===== src/rtl/cacheline_adaptor_if.sv =====
// rtl/cacheline_adaptor_if.sv - arbiter-side line signals and memory-side burst signals
interface cacheline_adaptor_if;
    // Arbiter (upstream) side, single 256-bit line transfer
    logic         line_read;
    logic         line_write;
    logic [31:0]  line_address;
    logic [255:0] line_wdata;
    logic [255:0] line_rdata;
    logic         line_resp;
    logic         line_error;

    // Physical memory (downstream) side, 4 x 64-bit burst
    logic         burst_read;
    logic         burst_write;
    logic [31:0]  burst_address;
    logic [63:0]  burst_wdata;
    logic         burst_resp;
    logic [63:0]  burst_rdata;
    logic         burst_error;

    // Adaptor view
    modport slave (
        input  line_read, line_write, line_address, line_wdata,
        output line_rdata, line_resp, line_error,
        output burst_read, burst_write, burst_address, burst_wdata,
        input  burst_resp, burst_rdata, burst_error
    );

    // Environment view (arbiter plus memory)
    modport master (
        output line_read, line_write, line_address, line_wdata,
        input  line_rdata, line_resp, line_error,
        input  burst_read, burst_write, burst_address, burst_wdata,
        output burst_resp, burst_rdata, burst_error
    );
endinterface


===== src/rtl/cacheline_adaptor.sv =====
// rtl/cacheline_adaptor.sv - 256-bit line to 4-beat 64-bit burst adaptor; optional watchdog via CACHELINE_ADAPTOR_TIMEOUT_EN
module cacheline_adaptor #(
    parameter int unsigned TIMEOUT_CYCLES = 1024
) (
    input  logic                clk,
    input  logic                rst_n,
    cacheline_adaptor_if.slave  bus
);

    localparam logic [1:0] S_IDLE  = 2'd0;
    localparam logic [1:0] S_READ  = 2'd1;
    localparam logic [1:0] S_WRITE = 2'd2;
    localparam logic [1:0] S_DONE  = 2'd3;

`ifdef CACHELINE_ADAPTOR_TIMEOUT_EN
    localparam bit WDOG_ON = 1'b1;
`else
    localparam bit WDOG_ON = 1'b0;
`endif

    logic [1:0]   r_state;
    logic [1:0]   r_beat;
    logic         r_err;
    logic [31:0]  r_addr;
    logic [255:0] r_wline;
    logic [255:0] r_rline;
    logic [31:0]  r_wdog;

    logic         w_busy;
    logic         w_timeout;
    logic         w_abort;
    logic [7:0]   w_beat_idx;

    assign w_busy     = (r_state == S_READ) || (r_state == S_WRITE);
    assign w_beat_idx = {r_beat, 6'd0};

    // The watchdog only fires on the Nth consecutive silent cycle; an ack in
    // the same cycle always wins so a late-but-valid beat is never discarded.
    assign w_timeout  = WDOG_ON && w_busy && !bus.burst_resp
                        && (r_wdog == TIMEOUT_CYCLES - 1);
    assign w_abort    = w_busy && (bus.burst_error || w_timeout);

    assign bus.burst_read    = (r_state == S_READ);
    assign bus.burst_write   = (r_state == S_WRITE);
    assign bus.burst_address = r_addr;
    assign bus.burst_wdata   = (r_state == S_WRITE) ? r_wline[w_beat_idx +: 64] : 64'd0;
    assign bus.line_rdata    = r_rline;
    assign bus.line_resp     = (r_state == S_DONE);
    assign bus.line_error    = (r_state == S_DONE) && r_err;

    // Transfer sequencer: capture request, stream four beats, pulse completion
    always_ff @(posedge clk or negedge rst_n) begin
        if (!rst_n) begin
            r_state <= S_IDLE;
            r_beat  <= 2'd0;
            r_err   <= 1'b0;
            r_addr  <= 32'd0;
            r_wline <= 256'd0;
            r_rline <= 256'd0;
        end else begin
            case (r_state)
                S_IDLE: begin
                    r_beat <= 2'd0;
                    if (bus.line_read) begin
                        r_addr  <= {bus.line_address[31:5], 5'd0};
                        r_state <= S_READ;
                    end else if (bus.line_write) begin
                        r_addr  <= {bus.line_address[31:5], 5'd0};
                        r_wline <= bus.line_wdata;
                        r_state <= S_WRITE;
                    end
                end
                S_READ, S_WRITE: begin
                    if (w_abort) begin
                        r_err   <= 1'b1;
                        r_beat  <= 2'd0;
                        r_state <= S_DONE;
                    end else if (bus.burst_resp) begin
                        if (r_state == S_READ) begin
                            r_rline[w_beat_idx +: 64] <= bus.burst_rdata;
                        end
                        r_beat <= r_beat + 2'd1;
                        if (r_beat == 2'd3) begin
                            r_state <= S_DONE;
                        end
                    end
                end
                S_DONE: begin
                    // Upstream is still holding its request here; go straight
                    // to IDLE so the stale request is not re-issued.
                    r_err   <= 1'b0;
                    r_state <= S_IDLE;
                end
                default: r_state <= S_IDLE;
            endcase
        end
    end

    // Inter-beat watchdog: counts consecutive silent burst cycles
    always_ff @(posedge clk or negedge rst_n) begin
        if (!rst_n) begin
            r_wdog <= 32'd0;
        end else if (!WDOG_ON || !w_busy || bus.burst_resp || w_timeout) begin
            r_wdog <= 32'd0;
        end else begin
            r_wdog <= r_wdog + 32'd1;
        end
    end

endmodule


===== src/flat_wrapper.sv =====
// flat-port wrapper written by rule: the top's interface ports become plain ports
module cacheline_adaptor_flat 
#(
    parameter int unsigned TIMEOUT_CYCLES = 1024
)
  (clk, rst_n, bus_line_read, bus_line_write, bus_line_address, bus_line_wdata, bus_line_rdata, bus_line_resp, bus_line_error, bus_burst_read, bus_burst_write, bus_burst_address, bus_burst_wdata, bus_burst_resp, bus_burst_rdata, bus_burst_error);
  cacheline_adaptor_if bus_i ();
  input  logic clk;
  input  logic rst_n;
  input wire logic [$bits(bus_i.line_read)-1:0] bus_line_read;
  input wire logic [$bits(bus_i.line_write)-1:0] bus_line_write;
  input wire logic [$bits(bus_i.line_address)-1:0] bus_line_address;
  input wire logic [$bits(bus_i.line_wdata)-1:0] bus_line_wdata;
  output wire logic [$bits(bus_i.line_rdata)-1:0] bus_line_rdata;
  output wire logic [$bits(bus_i.line_resp)-1:0] bus_line_resp;
  output wire logic [$bits(bus_i.line_error)-1:0] bus_line_error;
  output wire logic [$bits(bus_i.burst_read)-1:0] bus_burst_read;
  output wire logic [$bits(bus_i.burst_write)-1:0] bus_burst_write;
  output wire logic [$bits(bus_i.burst_address)-1:0] bus_burst_address;
  output wire logic [$bits(bus_i.burst_wdata)-1:0] bus_burst_wdata;
  input wire logic [$bits(bus_i.burst_resp)-1:0] bus_burst_resp;
  input wire logic [$bits(bus_i.burst_rdata)-1:0] bus_burst_rdata;
  input wire logic [$bits(bus_i.burst_error)-1:0] bus_burst_error;
  assign bus_i.line_read = bus_line_read;
  assign bus_i.line_write = bus_line_write;
  assign bus_i.line_address = bus_line_address;
  assign bus_i.line_wdata = bus_line_wdata;
  assign bus_line_rdata = bus_i.line_rdata;
  assign bus_line_resp = bus_i.line_resp;
  assign bus_line_error = bus_i.line_error;
  assign bus_burst_read = bus_i.burst_read;
  assign bus_burst_write = bus_i.burst_write;
  assign bus_burst_address = bus_i.burst_address;
  assign bus_burst_wdata = bus_i.burst_wdata;
  assign bus_i.burst_resp = bus_burst_resp;
  assign bus_i.burst_rdata = bus_burst_rdata;
  assign bus_i.burst_error = bus_burst_error;
  cacheline_adaptor #(.TIMEOUT_CYCLES(TIMEOUT_CYCLES)) u_core (.clk(clk), .rst_n(rst_n), .bus(bus_i));
endmodule

===== config.mk =====
export PLATFORM = ihp-sg13g2
export DESIGN_NAME = cacheline_adaptor_flat
export DESIGN_NICKNAME = d
export VERILOG_FILES = /design/src/rtl/cacheline_adaptor_if.sv /design/src/rtl/cacheline_adaptor.sv /design/src/flat_wrapper.sv
export SDC_FILE = /design/constraint.sdc
export NUM_CORES = 1
export LEC_CHECK = 0
export BUFFER_PORTS_ARGS = -buffer_cell sg13g2_buf_4
export CAP_MARGIN = 20
export CORE_ASPECT_RATIO = 2
export CORE_MARGIN = 35
export CORE_UTILIZATION = 38
export DETAILED_ROUTE_END_ITERATION = 8
export GPL_TIMING_DRIVEN = 1
export HOLD_SLACK_MARGIN = 0.08
export PLACE_DENSITY = 0.7
export SYNTH_ARGS = -nofsm -noshare
export SYNTH_HDL_FRONTEND = slang
export SYNTH_SLANG_ARGS = --single-unit
export TNS_END_PERCENT = 30

===== constraint.sdc =====
create_clock -name clk -period 1.9 [get_ports clk]
set_clock_uncertainty 0.1 [all_clocks]
set_input_delay 0.095 -clock clk [delete_from_list [all_inputs] [get_ports clk]]
set_output_delay 0.095 -clock clk [all_outputs]
set_load 0.03 [all_outputs]

==> results.md, run 1 <==
- Status: complete, but fails checks
- Failing checks: max-fanout violations
- Arrival time at the worst endpoint: around 1.5 ns
- First drt pass iteration count: 4
- Top_reg_cell synth: dfrbpq_1
- Vias per inst: 6.18
- LEAKAGE: approximately 3800 nW
- Wl on Metal2: 59300 µm
- Final wirelength: roughly 130000 µm
- Initial Util: just under 40%
- TAP cells: 0
- CTS root buf: buf_16
- Crit path kind: reg2out
- Via count: 16.5k
- Post-route ant nets: 0
- Commonest non-fill, non-tap cells in the layout: 709 x buf_4, 544 x dfrbpq_1, 527 x mux2_1, 357 x dlygate4sd3_1, 198 x buf_1
- Row count: about 120
- Worst skew pair latency: 0.32 ns
- Total track usage: 10.1%
- Worst Tran Pin Value: 0.418 ns
- Crit path required time: 1.70 ns
- CTS Buf Count: 85
- Die width: roughly 300 µm
- DR WL/cell: 50.0 µm
- Yosys reg bits: about 540
- Period minus WS final: 1.72 ns
- Final period utilization: 90.4%
- Clock buffer depth: 3
- Setup bufs post-CTS: 0
- Max-fanout violation count: 1
- Die area: 167000 µm²
- Fin Hold WS: between 0.15 and 0.2 ns
- CP endpoint kind: output pin
- Share of cells above drive strength 1: 32.8%
- # port buffers: 703
- Setup TNS: 0 ns
- CTS tree: done
- Post-layout nets: ~3k
- Register area share after synthesis: approximately 62%
- Commonest non-fill, non-tap cell in the layout: buf_4
- Hold crit path type: reg2reg
- Max_cap viols: 0
- Power Total: 51.4 mW
- Post-Syn Area: 42600 µm²
- Boundary Pins: 714
- Highest routed layer: Metal5
- Detailed Route Iter0 Violations: 745
- Yosys warnings: 1
- Crit path max fanout: 8
- Antenna fix cells: 0
- Library cells used by synthesis: 27
- Setup violations, final: 0
- Hpwl dp: 103000 µm
- Routed wl Metal3: slightly above 70000 µm
- Crit start category: flop
- Fmax: 582 MHz
- Hold Fails Final Rpt: 0
- Clock Sinks: around 540
- Max-slew violations: 0
- Pin count of the biggest net entering global routing: 17
- RSZ-0062 raised after global routing: no
- # DRC: 0
- First-pass GRT wire length: 183000 µm
- Clk slew on worst S/H paths: 0.02 ns
- Synthesis-to-finish area growth: 46.3%
- VDD IR-drop max: approximately 12 mV
- Die H: 544 µm
- Core area: approximately 110000 µm²
- Antenna violations before repair: 1
- Grt total ovfl: 0
- Slew Limit Headroom: 83.3%
- Syn Area/Cell: 31.6 µm²
- Vias in the first global route: 18.7k
- WL Metal4: about 1900 µm
- H-tree lvl count: 4
- PwrDens: 823 nW/µm²
- GP Congestion: around 0.68
- Syn Inst Count: 1348
## synthesized netlist by cell type, types with 2 or more instances
cell type	instances	area, µm²
dfrbpq_1	544	26600
mux2_1	527	9560
and2_1	66	599
mux4_1	64	2440
buf_16	44	2000
buf_8	21	495
buf_1	13	94.3
mux2_2	12	240
buf_2	10	90.7
buf_4	9	131
nand4_1	5	54.4
inv_1	4	21.8
nand2_1	4	29.0
nor2_1	4	29.0
o21ai_1	4	36.3
nor2b_1	3	27.2
a21oi_1	2	18.1
nand2b_1	2	18.1
nor2b_2	2	25.4
## per-stage QoR
| step | worst slack [ns] | area [µm²] | instances | utilization, % |
|---|---|---|---|---|
| global placement | 0.297 | 52100 | 2213 | 47.0 |
| finish | 0.182 | 62400 | 2667 | 56.3 |
| detailed placement | 0.219 | 52100 | 2213 | 47.0 |
| floorplan | 0.670 | 42700 | 1352 | - |
| global route | 0.00906 | 62400 | 2667 | 56.3 |
| CTS | 0.00425 | 62400 | 2667 | 56.2 |
## final cells by class
type                       count  area, µm²
clock buffer                  97       4400
fill                        5001      48500
inverter                       4       21.8
multi-input combinational    702      13200
sequential                   544      26600
tie                            5       36.3
timing repair buffer        1315      18100
## where the power goes
group,internal [mW],switching [mW]
sequential,22.7,2.12
combinational,8.24,7.28
clock,7.41,3.65
## critical path, cell delays in order (launching register included)
cell	delay, ns
dfrbpq_1	0.24
buf_8	0.14
buf_4	0.17
buf_2	0.18
mux4_1	0.27
and2_1	0.10
buf_4	0.10
## kinds of logic after synthesis
group | Yosys count | share of synthesized area [%]
mux | 603 | 28.7
flops | 544 | 62.5
buf+inv | 101 | 6.63
simple gates | 91 | 1.97
compound gates | 7 | 0.153
xor+xnor | 1 | 0.0340
other cells | 1 | 0.0170
## registers in the layout, summed over array words and instances (netlist names)
register / count
u_core.bus.line_rdata: 256
u_core.r_beat: 2
u_core.r_state: 2
u_core.bus.burst_address: 27
u_core.r_wline: 256
u_core.r_err: 1
## repair_timing
action	in CTS	in global routing
gates resized for setup	3	8
cloned	0	0
hold buffers	357	0
hold endpoints to repair	560	0
endpoints found under the setup margin	23	40
## worst paths after layout
check,startpoint,end,slack [ns],cells past startpoint
setup / recovery,u_core.r_beat[0],bus_burst_wdata[22],0.18,6
hold / removal,u_core.r_err,u_core.r_err,0.18,2
setup reg to reg,u_core.r_state[0],u_core.bus.line_rdata[33],0.20,5
hold reg to reg,u_core.r_err,u_core.r_err,0.18,2
max in group asynchronous,rst_n,u_core.bus.line_rdata[68],0.64,5
min in group asynchronous,rst_n,u_core.r_wline[209],0.43,3
## per-layer routing
layer   vias to the layer above  GRT usage, %
Metal3                      221          19.2
Metal5                        -             0
Metal1                     8029             -
Metal2                     8241          21.1
Metal4                        2         0.221
No activity file was read; power rests on OpenSTA's default activity.
==> inputs of run 2 (changes only) <==
Settings changed: ABC_AREA set to 1, CAP_MARGIN 20 to 40.
==> results.md, run 2 <==
- Max_cap viols: 0 (unchanged)
- CTS Buf Count: 85 (unchanged)
- Post-layout nets: 3475 (was 3015)
- Hold Fails Final Rpt: 0 (unchanged)
- Core area: 106000 µm² (was 111000 µm²)
- Yosys reg bits: 544 (unchanged)
- Yosys warnings: 1 (unchanged)
- Crit path required time: 1.70 ns (about the same)
- TAP cells: 0 (unchanged)
- Metal2 usage in global routing: 24.8% (was 21.1%)
- CTS root buf: buf_16 (unchanged)
- Setup violations, final: 0 (unchanged)
- Detailed Route Iter0 Violations: 1500 (was 745)
- Metal3 usage in global routing: 21.0% (was 19.2%)
- Wl on Metal2: 64900 µm (was 59300 µm)
- Die area: 161000 µm² (was 167000 µm²)
- CP endpoint kind: output pin (unchanged)
- Worst Tran Pin Value: 0.654 ns (was 0.418 ns)
- DR WL/cell: 47.1 µm (was 50.0 µm)
- Most Crowded Layer GR: Metal2 (unchanged)
- Vias per inst: 6.46 (was 6.18)
- Largest cells by area after synthesis: dfrbpq_1 65%, mux2_1 13%, o21ai_1 5.8% (was dfrbpq_1 62%, mux2_1 22%, mux4_1 5.7%)
- # port buffers: 703 (unchanged)
- Top_reg_cell synth: dfrbpq_1 (unchanged)
- Total track usage: 11.5% (was 10.1%)
- Register Area: 26600 µm² (unchanged)
- Boundary Pins: 714 (unchanged)
- Period minus WS final: 1.81 ns (was 1.72 ns)
- First drt pass iteration count: 4 (unchanged)
- PwrDens: 778 nW/µm² (was 823 nW/µm²)
- Antenna violations before repair: 1 (unchanged)
- LEAKAGE: 3490 nW (was 3790 nW)
- Die H: 533 µm (was 544 µm)
- Final wirelength: 147000 µm (was 133000 µm)
- Share of cells above drive strength 1: 27.0% (was 32.8%)
- Via count: 20.2k (was 16.5k)
- Fmax: 552 MHz (was 582 MHz)
- Arrival time at the worst endpoint: 1.62 ns (was 1.52 ns)
- Hold crit path type: reg2reg (unchanged)
- CTS tree: done (unchanged)
- Status: complete, but fails checks (unchanged)
- Slew Limit Headroom: 73.9% (was 83.3%)
- Crit start category: flop (unchanged)
- Syn Area/Cell: 23.0 µm² (was 31.6 µm²)
- H-tree lvl count: 4 (unchanged)
- Register-to-Register Path Depth: 6 (was 5)
- Cell taking the most area after synthesis: dfrbpq_1 (unchanged)
- Max-fanout violation count: 1 (unchanged)
- Synth top area share: 65.3% (was 62.5%)
- VDD IR-drop max: 10.7 mV (was 11.6 mV)
- Failing checks: max-fanout violations (unchanged)
- Max-slew violations: 0 (unchanged)
- Setup bufs post-CTS: 0 (unchanged)
- Clock Sinks: 544 (unchanged)
- Grt total ovfl: 0 (unchanged)
- Commonest non-fill, non-tap cell in the layout: buf_4 (unchanged)
- Crit path kind: reg2out (unchanged)
- Fin Hold WS: 0.192 ns (was 0.181 ns)
- First-pass GRT wire length: 199000 µm (was 183000 µm)
- Syn Inst Count: 1775 (was 1348)
- Initial Util: 38.6% (was 38.4%)
- Clock buffer depth: 3 (unchanged)
- Power Total: 48.0 mW (was 51.4 mW)
- Register area share after synthesis: 65.3% (was 62.5%)
- GP Congestion: 0.692 (was 0.681)
- WL Metal4: 4960 µm (was 1860 µm)
- Crit path max fanout: 8 (unchanged)
- Row count: 121 (was 124)
- Library cells used by synthesis: 21 (was 27)
- Post-Syn Area: 40800 µm² (was 42600 µm²)
- Final period utilization: 95.3% (was 90.4%)
- Synthesis-to-finish area growth: 51.0% (was 46.3%)
- Commonest non-fill, non-tap cells in the layout: 710 x buf_4, 544 x dfrbpq_1, 355 x dlygate4sd3_1, 291 x buf_1, 283 x mux2_1 (was 709 x buf_4, 544 x dfrbpq_1, 527 x mux2_1, 357 x dlygate4sd3_1, 198 x buf_1)
- Clk slew on worst S/H paths: 0.03 ns (was 0.02 ns)
- Metal4 Usage GRT: 0.277% (was 0.221%)
- Die width: 302 µm (was 307 µm)
- RSZ-0062 raised after global routing: yes (was no)
- Most frequent cell after synthesis: dfrbpq_1 (unchanged)
- Multi-input logic area: 11700 µm² (was 13200 µm²)
- Worst skew pair latency: 0.32 ns (about the same)
- # DRC: 0 (unchanged)
- Hpwl dp: 114000 µm (was 103000 µm)
- Synth cell count leaders: 544 x dfrbpq_1, 283 x mux2_1, 273 x nand2_1, 261 x o21ai_1, 128 x a22oi_1 (was 544 x dfrbpq_1, 527 x mux2_1, 66 x and2_1, 64 x mux4_1, 44 x buf_16)
- Hold Path Stages: 2 (unchanged)
- Pin count of the biggest net entering global routing: 17 (unchanged)
- Post-route ant nets: 0 (unchanged)
- Routed wl Metal3: 77400 µm (was 72000 µm)
- Vias in the first global route: 20.7k (was 18.7k)
- Layout fillers: 4769 (was 5001)
run 2: cell types whose count changed after synthesis, moves of 12 or more:
cell	before	now
buf_4	9	32
and2_1	66	0
buf_2	10	25
mux2_1	527	283
buf_16	44	0
buf_8	21	54
o21ai_1	4	261
a22oi_1	1	128
nand2_1	4	273
mux2_2	12	0
a21oi_1	2	64
mux4_1	64	0
inv_1	4	72
run 2: cell families after synthesis:
kind of cell	after synthesis	share of synthesized area (%)
flip-flops	544	65.3
AO/OA/AOI/OAI	453	10.6
AND/OR/NAND/NOR	289	5.27
multiplexers	283	12.6
buffers and inverters	204	6.16
XOR/XNOR	1	0.0356
other	1	0.0178
run 2: critical path, stage by stage, from the launching register on:
cell	delay [ns]
dfrbpq_1	0.20
inv_1	0.06
nand2_1	0.07
inv_2	0.12
buf_2	0.17
buf_1	0.22
a22oi_1	0.19
a21oi_1	0.13
buf_4	0.14
run 2: path summary, 6_finish.rpt:
| kind | from | end | slack, ns |
|---|---|---|---|
| worst min-delay path | u_core.bus.line_rdata[173] | u_core.bus.line_rdata[173] | 0.19 |
| min in group asynchronous | rst_n | u_core.bus.line_rdata[253] | 0.32 |
| max in group asynchronous | rst_n | u_core.r_wline[128] | 0.57 |
| worst max-delay path | u_core.r_beat[1] | bus_burst_wdata[8] | 0.09 |
| worst min register to register | u_core.bus.line_rdata[173] | u_core.bus.line_rdata[173] | 0.19 |
| worst max register to register | u_core.r_state[0] | u_core.r_wline[238] | 0.30 |
run 2: what timing repair did:
action | in CTS | in global routing
gates resized for setup | 1 | 13
hold endpoints to repair | 548 | 0
pin swaps | 0 | 1
hold buffers | 355 | 0
endpoints found under the setup margin | 5 | 50
run 2: metrics by stage:
step	cells	utilization, %	cell area, µm²	TNS [ns]	setup WS (ns)
after floorplan	1779	-	40800	0	0.775
after CTS	3127	58.2	61600	0	0.00175
after global placement	2675	48.6	51400	0	0.346
final	3128	58.2	61600	0	0.0888
after detailed placement	2675	48.6	51400	0	0.316
after global routing	3128	58.2	61600	-0.295	-0.0667
run 2: area by class of cell:
class | count | area share (%)
Clock buffer | 97 | 7.14
Timing Repair Buffer | 1382 | 30.0
Tie cell | 5 | 0.0589
Multi-Input combinational cell | 1026 | 18.9
Antenna cell | 1 | 0.00883
Inverter | 73 | 0.659
Sequential cell | 544 | 43.2
run 2: routing by layer:
layer | part of all wire (%) | vias to the layer above
Metal1 | - | 9339
Metal2 | 44 | 10200
Metal3 | 53 | 685
Metal4 | 3.4 | 9
Metal5 | 0.088 | -
run 2: power breakdown:
group	total, mW	switching (mW)	internal (mW)
sequential	23.9	1.97	21.9
clock	11.0	3.64	7.41
combinational	13.1	7.24	5.83
total	48.0	12.8	35.1
==> inputs of run 3 (changes only) <==
Settings changed: RECOVER_POWER set to 25.
==> results.md, run 3 (synthesized netlist as in run 2, its figures left out) <==
- Max_cap viols: 0 (unchanged)
- Cells along the critical path: nor2_1, buf_2, buf_1, buf_2, a22oi_1, a21oi_1, buf_4 (was inv_1, nand2_1, inv_2, buf_2, buf_1, a22oi_1, a21oi_1, buf_4)
- Total track usage: 11.5% (unchanged)
- Share of cells above drive strength 1: 18.3% (was 27.0%)
- Core area: 106000 µm² (unchanged)
- Synthesis-to-finish area growth: 46.2% (was 51.0%)
- Hpwl dp: 114000 µm (unchanged)
- Status: complete, but fails checks (unchanged)
- Vias per inst: 6.49 (was 6.46)
- Grt total ovfl: 0 (unchanged)
- Failing checks: max-fanout violations (unchanged)
- Vias in the first global route: 20.7k (unchanged)
- Crit path kind: reg2out (unchanged)
- Setup bufs post-CTS: 0 (unchanged)
- Die H: 533 µm (unchanged)
- Worst skew pair latency: 0.32 ns (about the same)
- Hold Fails Final Rpt: 0 (unchanged)
- Hold crit path type: reg2reg (unchanged)
- Worst Tran Pin Value: 0.657 ns (was 0.654 ns)
- Crit path max fanout: 8 (unchanged)
- Comb pwr share: 25.6% (was 27.2%)
- Dpl cell area: 51400 µm² (unchanged)
- First-pass GRT wire length: 199000 µm (unchanged)
- Boundary Pins: 714 (unchanged)
- Post-route ant nets: 0 (unchanged)
- Crit start category: flop (unchanged)
- Setup WS post-layout: 0.0820 ns (was 0.0888 ns)
- Via count: 20.3k (was 20.2k)
- Arrival time at the worst endpoint: 1.62 ns (about the same)
- # port buffers: 703 (unchanged)
- Post-layout nets: 3475 (unchanged)
- Power Total: 46.8 mW (was 48.0 mW)
- Commonest non-fill, non-tap cells in the layout: 562 x buf_1, 544 x dfrbpq_1, 442 x buf_4, 355 x dlygate4sd3_1, 283 x mux2_1 (was 710 x buf_4, 544 x dfrbpq_1, 355 x dlygate4sd3_1, 291 x buf_1, 283 x mux2_1)
- Die area: 161000 µm² (unchanged)
- RSZ-0062 raised after global routing: yes (unchanged)
- Top cell by count, worst path: buf_2
- Layout fillers: 4987 (was 4769)
- H-tree lvl count: 4 (unchanged)
- Row count: 121 (unchanged)
- GP Congestion: 0.692 (unchanged)
- Final wirelength: 147000 µm (about the same)
- CP endpoint kind: output pin (unchanged)
- Fmax: 550 MHz (was 552 MHz)
- # DRC: 0 (unchanged)
- Antenna violations before repair: 1 (unchanged)
- Crit path required time: 1.70 ns (about the same)
- TAP cells: 0 (unchanged)
- Clk slew on worst S/H paths: 0.03 ns (about the same)
- Slew Limit Headroom: 73.8% (was 73.9%)
- Commonest non-fill, non-tap cell in the layout: buf_1 (was buf_4)
- Die width: 302 µm (unchanged)
- LEAKAGE: 3540 nW (was 3490 nW)
- CP bufs+invs: 4 (was 5)
- Clock Sinks: 544 (unchanged)
- Max-fanout violation count: 1 (unchanged)
- First drt pass iteration count: 5 (was 4)
- DR WL/cell: 47.1 µm (about the same)
- Pin count of the biggest net entering global routing: 17 (unchanged)
- VDD IR-drop max: 10.6 mV (was 10.7 mV)
- Setup violations, final: 0 (unchanged)
- CTS tree: done (unchanged)
- CTS root buf: buf_16 (unchanged)
- Final period utilization: 95.7% (was 95.3%)
- Final Core Density: 56.4% (was 58.2%)
- Worst path slowest cell: dfrbpq_1 (was buf_1)
- Seq pwr share: 50.8% (was 49.7%)
- Total internal power: 34.0 mW (was 35.1 mW)
- Max-slew violations: 0 (unchanged)
- Worst path max stage delay: 0.22 ns (about the same)
- Clock buffer depth: 3 (unchanged)
- PwrDens: 784 nW/µm² (was 778 nW/µm²)
- Period minus WS final: 1.82 ns (was 1.81 ns)
- Clk pwr share: 23.7% (was 23.0%)
- Sw Share: 27.3% (was 26.8%)
- Design area: 59600 µm² (was 61600 µm²)
- Detailed Route Iter0 Violations: 1437 (was 1500)
- Net switching power: 12.7 mW (was 12.8 mW)
- DP Worst Slack: 0.316 ns (unchanged)
- Top delay family on crit path: buffers and inverters (unchanged)
- CTS Buf Count: 85 (unchanged)
- Initial Util: 38.6% (unchanged)
## run 3: changes by cell type in the layout (fill, tap and decap cells not counted)
cell / previous run / this run
buf_1: 291 / 562
buf_4: 710 / 442
buf_2: 24 / 23
buf_8: 2 / 0
## run 3: area by class of cell
cell class / count / area, µm² / area share, %
antenna: 1 / 5.44 / 0.00913
timing repair buffer: 1382 / 16500 / 27.7
multi-input combinational: 1026 / 11700 / 19.5
clock buffer: 97 / 4400 / 7.38
sequential: 544 / 26600 / 44.7
tie: 5 / 36.3 / 0.0608
inverter: 73 / 406 / 0.681
## run 3: metal layers
layer   track usage [%]  vias to the layer above  routed length [µm]
Metal4            0.277                        6                5500
Metal2             24.8                    10200               64500
Metal3             21.0                      749               77000
Metal1                -                     9328                   -
Metal5           0.0279                        -                 146
## run 3: per-stage QoR
step / hold WS (ns) / setup TNS [ns] / std cells
global route: 0.174 / -0.295 / 3128
finish: 0.186 / 0 / 3128
global placement: 0.181 / 0 / 2675
floorplan: 0.0920 / 0 / 1779
detailed placement: 0.184 / 0 / 2675
CTS: 0.171 / 0 / 3127
## run 3: power groups by stage
stage / sequential (mW) / clock, mW / combinational (mW)
4_1_cts: 23.7 / 11.0 / 12.7
2_1_floorplan: 24.8 / 0 / 4.83
3_5_place_dp: 23.8 / 0 / 12.1
3_3_place_gp: 23.6 / 0 / 11.9
5_1_grt: 24.0 / 11.5 / 12.6
6_report: 23.7 / 11.1 / 12.0
## run 3: worst paths after layout
| check | endpoint | cells after the start | slack [ns] | startpoint |
|---|---|---|---|---|
| max in group asynchronous | u_core.r_wline[175] | 6 | 0.34 | rst_n |
| worst min-delay path | u_core.bus.line_rdata[8] | 2 | 0.19 | u_core.bus.line_rdata[8] |
| worst max register to register | u_core.r_wline[238] | 6 | 0.30 | u_core.r_state[0] |
| worst min register to register | u_core.bus.line_rdata[8] | 2 | 0.19 | u_core.bus.line_rdata[8] |
| min in group asynchronous | u_core.bus.line_rdata[253] | 2 | 0.42 | rst_n |
| worst max-delay path | bus_burst_wdata[56] | 7 | 0.08 | u_core.r_beat[0] |
## run 3: what timing repair did
item                                    in CTS  in global routing
endpoints found under the hold margin      548                  0
endpoints found under the setup margin       5                 50
resized for setup                            1                 13
hold buffers                               355                  0
pin swaps                                    0                  1
## run 3: worst min-delay path: cells and delay by family, from the launching register on
kind            cells  cell delay [ns]
compound gates      1             0.04
simple gates        1             0.04
flops               1             0.17
